===== src/rtl/clz_norm_arbiter.sv =====
// clz_norm_arbiter
// Shares one 128-bit count-leading-zeros / normalize datapath between NREQ
// requesters. A round-robin arbiter picks one requester per cycle. A
// two-stage pipeline returns the leading-zero count, the left-normalized
// operand and the ID of the requester that issued it.
//
// Ports:
//   clock, reset        system clock, synchronous active-high reset
//   io_in_valid[NREQ]   per-requester operand valid
//   io_in_ready[NREQ]   per-requester accept (one-hot or zero)
//   io_in_data          packed operands, requester i at [128*i +: 128]
//   io_out_valid/ready  result handshake
//   io_out_id           requester index of the result
//   io_out_clz          leading-zero count (all-zero operand reports 127)
//   io_out_zero         operand was all zeros
//   io_out_norm         operand shifted left by io_out_clz
module clz_norm_arbiter #(
  parameter int NREQ = 4,
  parameter int IDW  = 2
) (
  input  logic                 clock,
  input  logic                 reset,
  input  logic [NREQ-1:0]      io_in_valid,
  output logic [NREQ-1:0]      io_in_ready,
  input  logic [NREQ*128-1:0]  io_in_data,
  output logic                 io_out_valid,
  input  logic                 io_out_ready,
  output logic [IDW-1:0]       io_out_id,
  output logic [6:0]           io_out_clz,
  output logic                 io_out_zero,
  output logic [127:0]         io_out_norm
);

  localparam int DATA_W = 128;
  localparam int CLZ_W  = 7;

  // Binary-search CLZ in steps 64..1; returns {count, normalized operand}.
  // An all-zero operand falls through every step and reports 127 with a
  // zero mantissa, matching the existing CLZ128 convention.
  function automatic logic [CLZ_W+DATA_W-1:0] clz_norm(input logic [DATA_W-1:0] op);
    logic [DATA_W-1:0] x;
    logic [CLZ_W-1:0]  n;
    x = op;
    n = '0;
    for (int s = 6; s >= 0; s--) begin
      if ((x >> (DATA_W - (1 << s))) == '0) begin
        n = n | CLZ_W'(1 << s);
        x = x << (1 << s);
      end
    end
    return {n, x};
  endfunction

  logic [IDW-1:0]    ptr;
  logic [IDW-1:0]    gnt_idx;
  logic [IDW-1:0]    scan_idx;
  logic              any_grant;
  logic              adv1;
  logic              adv2;
  logic              in_accept;
  logic [DATA_W-1:0] op_sel;

  logic              vld_p1;
  logic [IDW-1:0]    id_p1;
  logic [DATA_W-1:0] data_p1;

  logic              vld_p2;
  logic [IDW-1:0]    id_p2;
  logic [CLZ_W-1:0]  clz_p2;
  logic              zero_p2;
  logic [DATA_W-1:0] norm_p2;

  assign adv2 = !vld_p2 || io_out_ready;
  assign adv1 = !vld_p1 || adv2;

  // Round-robin scan starting just after the last granted requester.
  always_comb begin
    any_grant = 1'b0;
    gnt_idx   = '0;
    scan_idx  = '0;
    for (int k = 1; k <= NREQ; k++) begin
      scan_idx = IDW'((int'(ptr) + k) % NREQ);
      if (!any_grant && io_in_valid[scan_idx]) begin
        any_grant = 1'b1;
        gnt_idx   = scan_idx;
      end
    end
  end

  assign in_accept = any_grant && adv1 && !reset;
  assign op_sel    = io_in_data[int'(gnt_idx)*DATA_W +: DATA_W];

  always_comb begin
    io_in_ready = '0;
    if (in_accept) io_in_ready[gnt_idx] = 1'b1;
  end

  // Control state: pointer and stage valids.
  always_ff @(posedge clock) begin
    if (reset) begin
      ptr    <= IDW'(NREQ - 1);
      vld_p1 <= 1'b0;
      vld_p2 <= 1'b0;
    end else begin
      if (adv1)      vld_p1 <= any_grant;
      if (adv2)      vld_p2 <= vld_p1;
      if (in_accept) ptr    <= gnt_idx;
    end
  end

  // Stage 1: capture granted operand and its ID
  always_ff @(posedge clock) begin
    if (adv1) begin
      id_p1   <= gnt_idx;
      data_p1 <= op_sel;
    end
  end

  // Stage 2: CLZ / normalize result, held while the consumer stalls
  always_ff @(posedge clock) begin
    if (reset) begin
      id_p2   <= '0;
      clz_p2  <= '0;
      zero_p2 <= 1'b0;
      norm_p2 <= '0;
    end else if (adv2 && vld_p1) begin
      {clz_p2, norm_p2} <= clz_norm(data_p1);
      zero_p2           <= (data_p1 == '0);
      id_p2             <= id_p1;
    end
  end

  assign io_out_valid = vld_p2;
  assign io_out_id    = id_p2;
  assign io_out_clz   = clz_p2;
  assign io_out_zero  = zero_p2;
  assign io_out_norm  = norm_p2;

endmodule


===== config.mk =====
export PLATFORM = asap7
export DESIGN_NAME = clz_norm_arbiter
export DESIGN_NICKNAME = d
export VERILOG_FILES = /design/src/rtl/clz_norm_arbiter.sv
export SDC_FILE = /design/constraint.sdc
export NUM_CORES = 1
export LEC_CHECK = 0
export BUFFER_PORTS_ARGS = -buffer_cell BUFx2_ASAP7_75t_R
export CAP_MARGIN = 15
export CORE_MARGIN = 1.5
export CORE_UTILIZATION = 57
export CORNER = BC
export DETAILED_ROUTE_END_ITERATION = 8
export GPL_TIMING_DRIVEN = 0
export PLACE_DENSITY = 0.84
export REMOVE_ABC_BUFFERS = 1
export SLEW_MARGIN = 10
export SYNTH_ARGS = -nofsm -noshare
export SYNTH_HDL_FRONTEND = slang
export SYNTH_SLANG_ARGS = --single-unit

===== constraint.sdc =====
# times in ps, capacitances in fF
create_clock -name clock -period 665 [get_ports clock]
set_clock_uncertainty 15 [all_clocks]
set_input_delay 66.5 -clock clock [delete_from_list [all_inputs] [get_ports clock]]
set_output_delay 66.5 -clock clock [all_outputs]
set_load 2 [all_outputs]

### Word-level counts from Yosys, hierarchy flattened

Cells that the tools add are included.

| cells by class | value |
|---|---|
| add/sub/neg operators | 4 |
| $lt $le $gt $ge | 6 |
| shifts and indexed selects | 1 |
| muxes and demuxes | 47 |
| reductions and logical operators | 23 |

Operators with widths:

| cell | count |
|---|---|
| 128-bit 2-to-1 mux | 19 |
| 128-bit zero test | 8 |
| 512-bit by 10-bit indexed part select with 128-bit output | 1 |
| 7-bit 2-to-1 mux | 3 |
| 2-bit by 3-bit < comparator with 1-bit output, second input constant | 5 |
| 1-bit 2-to-1 mux | 10 |
| 2-bit 2-to-1 mux | 5 |
| 1-bit binary-select mux with 2-bit select | 4 |
| 4-bit 2-to-1 mux | 2 |
| 1-bit logical AND | 7 |
| 1-bit zero test | 6 |
| 6-bit 2-to-1 mux | 1 |
| 5-bit 2-to-1 mux | 1 |
| 2-bit by 1-bit adder with 2-bit output, second input constant | 2 |
| 2-bit adder, second input constant | 2 |
| 3-bit 2-to-1 mux | 1 |
| 1-bit demux with 2-bit select | 1 |
| 2-bit by 1-bit >= comparator with 1-bit output, second input constant | 1 |
| 1-bit logical OR | 2 |

| storage, ports and cells | value |
|---|---|
| register bits | 272 |
| input bits | 519 |
| output and inout port bits | 143 |
| word-level logic and storage cells | 90 |

### Longest topological paths before layout

Gate-level depths: netlist (run 1).

| logic depth | value |
|---|---|
| word-level depth | 27 |
| mapped depth | 23 |
| depth with buffers taken out | 16 |

### Least setup slack after synthesis (run 1)

OpenSTA, ideal clock, no wires.

| path | value |
|---|---|
| path kind | register to register |
| from | register data_p1[116] |
| to | register norm_p2[18] (netlist: io_out_norm[18]) |
| setup time | 15.1 ps |
| arrival time | 529.4 ps |
| data required time | 634.9 ps |
| slack | 105.6 ps |
| stages on the path, launching flop included | 21 |
| buffers on the path | 5 |
| clock period less this slack | 559.4 ps |
| path through | DFFHQNx1 > AND4x1 > AND5x1 > AND2x2 > AND4x2 > BUFx6f > AOI221x1 > AND4x1 > AO21x1 > AO211x2 > BUFx3 > OR3x1 > OA211x2 > OA21x2 > BUFx3 > OAI21x1 > AO22x2 > BUFx2 > BUFx2 > AND3x1 > OA21x2 |

| between the ends | value |
|---|---|
| cells in the longest elaborated chain, start to end | 26 |

Ends and longest elaborated chain:

| item | line | RTL |
|---|---|---|
| from (decl) | 65 | `logic [DATA_W-1:0] data_p1;` |
| from (signal assigned) | 115 | `data_p1 <= op_sel;` |
| 128-bit zero test | 46 | `if ((x >> (DATA_W - (1 << s))) == '0) begin` |
| 128-bit 2-to-1 mux (*) | 46 |  |
| 128-bit 2-to-1 mux (*) | 126 | `end else if (adv2 && vld_p1) begin` |
| 128-bit 2-to-1 mux (*) | 121 | `if (reset) begin` |
| 128-bit zero test | 46 |  |
| 128-bit 2-to-1 mux (*) | 46 |  |
| 128-bit 2-to-1 mux (*) | 126 |  |
| 128-bit 2-to-1 mux (*) | 121 |  |
| [10 not listed] | - |  |
| 128-bit 2-to-1 mux (*) | 126 |  |
| 128-bit 2-to-1 mux (*) | 121 |  |
| 128-bit zero test | 46 |  |
| 128-bit 2-to-1 mux (*) | 46 |  |
| 128-bit 2-to-1 mux (*) | 126 |  |
| 128-bit 2-to-1 mux (*) | 121 |  |
| 128-bit zero test | 46 |  |
| 128-bit 2-to-1 mux (*) | 46 |  |
| to (signal assigned) | 127 | `{clz_p2, norm_p2} <= clz_norm(data_p1);` |
| to (decl) | 71 | `logic [DATA_W-1:0] norm_p2;` |

Every way passes the cells marked *; elsewhere a longest branch is shown, timed or not. The select of a mux whose other input is x is not followed.
A chain may end at the register's enable or synchronous reset.

### Worst setup path after layout (run 1)

| path | value |
|---|---|
| from | register data_p1[99] |
| to | register norm_p2[65] (netlist: io_out_norm[65]) |

Same word-level chain as after synthesis.

==> summary.txt, run 1 <==
H-tree levels - 1
IO Pins - 662
Pwr Total - 3.94 mW
CP Launch Type - flip-flop
Dpl ws - -486 ps
M3 wire len - 6.28 mm
Final WS setup - -6.94 ps
Total CTS buffers - 16
Violated checks - negative setup slack
Largest net degree at the start of global routing - 87
Reg-to-reg slack, setup - -7 ps
Worst Path Required - 716 ps
Number of global-route vias before repair - 33,306
Clock Path Buffers - 3
Via count - 39,927
Worst path arrival time - 723 ps
Final period utilization - 101%
# DRC - 0
Core Region - 675 sq um
Antenna Cells - 0
Slew Viols, Final - 0
Clock root cell - BUFx8
Yosys warns - 1
Initial core utilization - 57.5%
GPL Wtd Cong - 0.710
Pwr Density - 8640 nW/um^2
First drt pass iteration count - 4
Area grow syn2layout - 17.6%
Final hold violation count - 0
DR WL/cell - 3.21 microns
LEAKAGE - 304 nW
Final min period - 672 ps
Post-synth ARST share - 0%
Via/cell ratio - 9.10
Hold Path Class - in -> reg
Die height - 29.1 microns
Syn Std Cell Area - 388 sq um
Share of cells above drive strength 1 - 46.8%
Antenna Nets Post-Route - 0
Yosys reg bits - 272
Critical-path maximum fanout - 20
Final wirelength - 14.1 mm
Worst setup EP type - flip-flop
Iter 0 DRT Violations - 1,541
Area post-placement - 433 sq um
# Max-Cap Violations - 0
Wl on M2 - 3.77 mm
CTS tree - built
Rows - 96
WL M4 - 2.88 mm
Syn_area_per_cell - 0.107 sq um
Peak supply drop - 4.47 mV
Unique masters post-synth - 40
Chip Width - 29.1 microns
Status - finished with violations
Slew @ Worst Pin - 247 ps
Buffers on Ports - 661
Final #Nets - 4,654
Seq/Total Area, Yosys - 20.4%
Post-Synthesis Cells - 3,612
Grt ovf - 0
All-Layer GR Usage - 18.2%
Hpwl dp - 10.2 mm
Crit path kind - reg -> reg
First-pass GRT wire length - 19.7 mm
Relative slew slack - 22.7%
Max Clk Rate - 1490 MHz
Clock transition at path regs - 18 ps
Final design utilization - 67.7%
Clock latency at the later pin of the worst-skew pair - 72 ps
Clock sink count - 272
Top FF cell, synth - DFFHQNx1
Die Area - 846 sq um
Post-route cell area - 456 sq um
Final setup fails - 32
-- what timing repair did --
| item | 4_1_cts | 5_1_grt |
|---|---|---|
| endpoints found under the setup margin | 133 | 123 |
| pin swaps | 28 | 24 |
| resized for setup | 34 | 13 |
| setup buffers | 75 | 33 |
| gates cloned | 28 | 9 |
| endpoints found under the hold margin | 0 | 0 |
| hold buffers | 0 | 0 |
-- cells by family after synthesis --
family,after synthesis,synth area share [%]
AO/OA/AOI/OAI,1424,39.8
AND/OR/NAND/NOR,1255,29.5
buffers and inverters,661,10.3
flip-flops,272,20.4
-- cells in the mapped netlist (52+ instances only) --
cell type	count	area [sq um]
AO222x2	52	9.10
BUFx2	340	24.8
NOR2x1	78	6.82
DFFHQNx1	272	79.3
OA211x2	133	15.5
AND4x1	75	7.65
AO32x1	106	12.4
AND3x1	108	9.45
AO21x1	619	54.2
AND2x2	484	42.3
INVx1	301	13.2
NAND2x1	180	15.7
OR3x1	167	14.6
OAI21x1	66	7.70
OA21x2	248	25.3
-- cell type report --
type / count / area [sq um]
Clock inverter: 7 / 1.36
Clock buffer: 21 / 5.55
Multi-Input combinational cell: 2706 / 274
Sequential cell: 272 / 79.5
Tap cell: 241 / 7.03
Inverter: 301 / 13.2
Fill cell: 3590 / 218
Timing Repair Buffer: 838 / 75.5
-- worst max-delay path, stage by stage (launching register included) --
cell and delay (ps):
DFFHQNx1 51, AND3x2 34, AND2x2 20, AND3x4 23, AND4x2 34, BUFx3 17
AOI221x1 24, BUFx3 23, AND3x1 14, AOI221x1 21, BUFx6f 19, BUFx12f 15
AOI211x1 43, AND3x4 49, AO21x1 25, AOI21x1 40, OA21x2 29, AOI211x1 20
BUFx6f 20, BUFx12f 15, BUFx12f 15, BUFx12f 14, AND2x4 19, AO32x1 23
AO21x1 16
-- where the power goes --
part	switching (mW)	internal, mW	leakage (nW)	total [mW]
Sequential	0.134	0.877	43.4	1.01
Combinational	1.22	1.23	255	2.45
Clock	0.243	0.241	6.10	0.485
-- sequential cells by signal, summed over array words and instances (netlist names) --
register / count
data_p1: 128
io_out_norm: 128
ptr: 2
io_out_valid: 1
io_out_clz: 7
io_out_id: 2
id_p1: 2
io_out_zero: 1
vld_p1: 1
-- layer usage --
layer,vias up,share of wire (%),GRT usage [%]
M5,53,7.8,7.51
M2,19733,27,37.3
M6,4,0.31,0.172
M1,14128,-,-
M4,1041,20,9.62
M7,-,0.021,0
M3,4968,45,35.0
-- cells in the final DEF (no fill, tap or decap), types with 15 or more instances in the layout --
cell type	count
OAI21x1	66
OR2x2	49
AO222x2	52
BUFx2	662
BUFx16f	42
OA21x2	249
OA222x2	21
AND2x2	477
NAND2x1	179
AOI211x1	15
BUFx3	104
INVx1	300
AO21x1	616
NOR2x1	76
OR3x1	166
AND3x1	103
OAI22x1	25
AOI21x1	45
OR4x1	46
AO22x1	24
AO221x1	30
AO32x1	106
AND4x1	71
OA211x2	133
DFFHQNx1	262
AND5x1	40
BUFx12f	15
-- final timing paths --
check               endpoint  cells past startpoint      startpoint
max reg2reg  io_out_norm[65]                     24     data_p1[99]
min reg2reg   io_out_norm[1]                      1  io_out_norm[1]
min             io_out_valid                      3    io_out_ready
max          io_out_norm[65]                     24     data_p1[99]
-- per-stage QoR --
step	TNS, ps	hold WS [ps]	cells
after floorplan	-106424	23.8	3252
after CTS	-26.3	2.90	4344
after global routing	-9.06	3.12	4386
after global placement	-153231	25.4	4154
final	-77.2	6.33	4386
after detailed placement	-54020	25.2	4214
Note: power is estimated with default switching activity, not from simulation.
==> run 2: changes to the inputs <==
==> constraint.sdc (replaced) <==
# times in ps, capacitances in fF
create_clock -name clock -period 665 [get_ports clock]
set_clock_uncertainty 15 [all_clocks]
set_input_delay 33.25 -clock clock [delete_from_list [all_inputs] [get_ports clock]]
set_output_delay 33.25 -clock clock [all_outputs]
set_load 2 [all_outputs]
==> summary.txt, run 2 (same netlist as run 1, synthesis figures left out) <==
Status - finished with violations
Violated checks - negative setup slack
Area post-placement - 433 sq um
DR WL/cell - 3.16 microns
All-Layer GR Usage - 19.2%
Sw Share - 40.3%
Buffers on Ports - 661
IO Pins - 662
Clock Path Buffers - 3
Most frequent cells in the layout - BUFx2, AO21x1, AND2x2, INVx1, DFFHQNx1
LEAKAGE - 319 nW
Switching power - 1.63 mW
Hold slack final - 2.27 ps
Crit path max-delay family - simple AND/OR/NAND/NOR gates
GRT Max-Usage Layer - M2
Max Clk Rate - 1470 MHz
Pwr Density - 8410 nW/um^2
Die Area - 846 sq um
Critical R2R Capture - io_out_norm[96]
Area grow syn2layout - 23.9%
Clock transition at path regs - 17 ps
Most common cell after layout, fill and taps aside - BUFx2
Crit path kind - reg -> reg
Largest net degree at the start of global routing - 87
WL M4 - 3.01 mm
Worst r2r src - data_p1[105]
Comb pwr share - 63.0%
H-tree levels - 1
# DRC - 0
Internal cell power - 2.41 mW
Iter 0 DRT Violations - 1,602
First-pass GRT wire length - 20.9 mm
M3 Usage GRT - 38.1%
Slew Viols, Final - 0
Chip Width - 29.1 microns
M2 usage - 38.9%
Critical Path Max Stage Delay - 46 ps
Crit path to - io_out_norm[96]
Reg power frac - 25.0%
Rows - 96
Clock share of power - 12.0%
Final WS setup - -13.5 ps
Critical-path maximum fanout - 44
M4 GRT Util - 9.26%
CP max-delay cell - DFFHQNx2
First drt pass iteration count - 5
Hold Path Class - in -> reg
Relative slew slack - 16.3%
GPL Wtd Cong - 0.710
Hold Path Depth - 2
Final wirelength - 14.9 mm
Clock sink count - 272
Post-route cell area - 481 sq um
Wl on M2 - 3.85 mm
Hold_sp - reset
Antenna Cells - 0
Final setup fails - 41
Slew @ Worst Pin - 268 ps
Most used cell, CP - BUFx12f
Clock root cell - BUFx8
Final #Nets - 4,985
Final period utilization - 102%
Via count - 42,603
M3 wire len - 6.84 mm
Via/cell ratio - 9.03
CP Launch Type - flip-flop
Worst path arrival time - 722 ps
Final min period - 679 ps
Hpwl dp - 10.2 mm
Pwr Total - 4.04 mW
Worst Path Required - 708 ps
Final hold violation count - 0
Clock latency at the later pin of the worst-skew pair - 71 ps
Peak supply drop - 4.47 mV
Buf/Inv on CP - 11
Total CTS buffers - 16
Share of cells above drive strength 1 - 50.7%
Reg-to-reg slack, setup - -14 ps
Levels on crit path - 27
Antenna Nets Post-Route - 0
Crit path from - data_p1[105]
Grt ovf - 0
Number of global-route vias before repair - 35,832
Worst setup EP type - flip-flop
Initial core utilization - 57.5%
Worst r2r path cells - 27
Core Region - 675 sq um
# Max-Cap Violations - 0
CTS tree - built
Die height - 29.1 microns
## run 2: worst min-delay path by stage
stage                            endpoint  slack [ps]
after floorplan           io_out_norm[28]          13
after global routing           data_p1[3]           2
final                     io_out_norm[28]           2
after global placement     io_out_norm[1]          25
after CTS                 io_out_norm[28]        0.02
after detailed placement   io_out_norm[1]          25
## run 2: area by class of cell
type	count	area, sq um
clock inverters	7	1.36
inverters	301	13.2
repair buffers	1168	99.6
flip-flops and latches	272	79.5
clock buffers	21	5.55
multi-input cells	2707	274
well taps	241	7.03
fillers	3195	194
## run 2: power by group through the flow
stage	registers (mW)	logic (mW)	clock network, mW
detailed placement	1.03	2.30	0
floorplan	0.997	1.92	0
CTS	1.01	2.46	0.478
global route	1.02	2.60	0.497
global placement	1.03	2.37	0
finish	1.01	2.55	0.484
## run 2: per-layer routing
layer  vias up  share of wire (%)
M2       21079                 26
M4        1118                 20
M5          89                7.5
M6           5               0.48
M3        5519                 46
M1       14793                  -
M7           -              0.027
## run 2: through the flow
step / instances / setup slack (ps) / utilization (%) / TNS, ps
after floorplan: 3252 / -856 / - / -106424
after global placement: 4154 / -1189 / 61.7 / -149868
after detailed placement: 4214 / -486 / 64.1 / -54020
after CTS: 4666 / -4.90 / 70.4 / -26.3
after global routing: 4717 / -3.33 / 71.2 / -19.6
final: 4717 / -13.5 / 71.2 / -235
## run 2: repair_timing
item	in CTS	in global routing
endpoints found under the hold margin	132	0
setup buffers	75	42
endpoints found under the setup margin	133	123
pin swaps	28	25
gates resized for setup	34	14
hold buffers	322	0
gates cloned	28	9
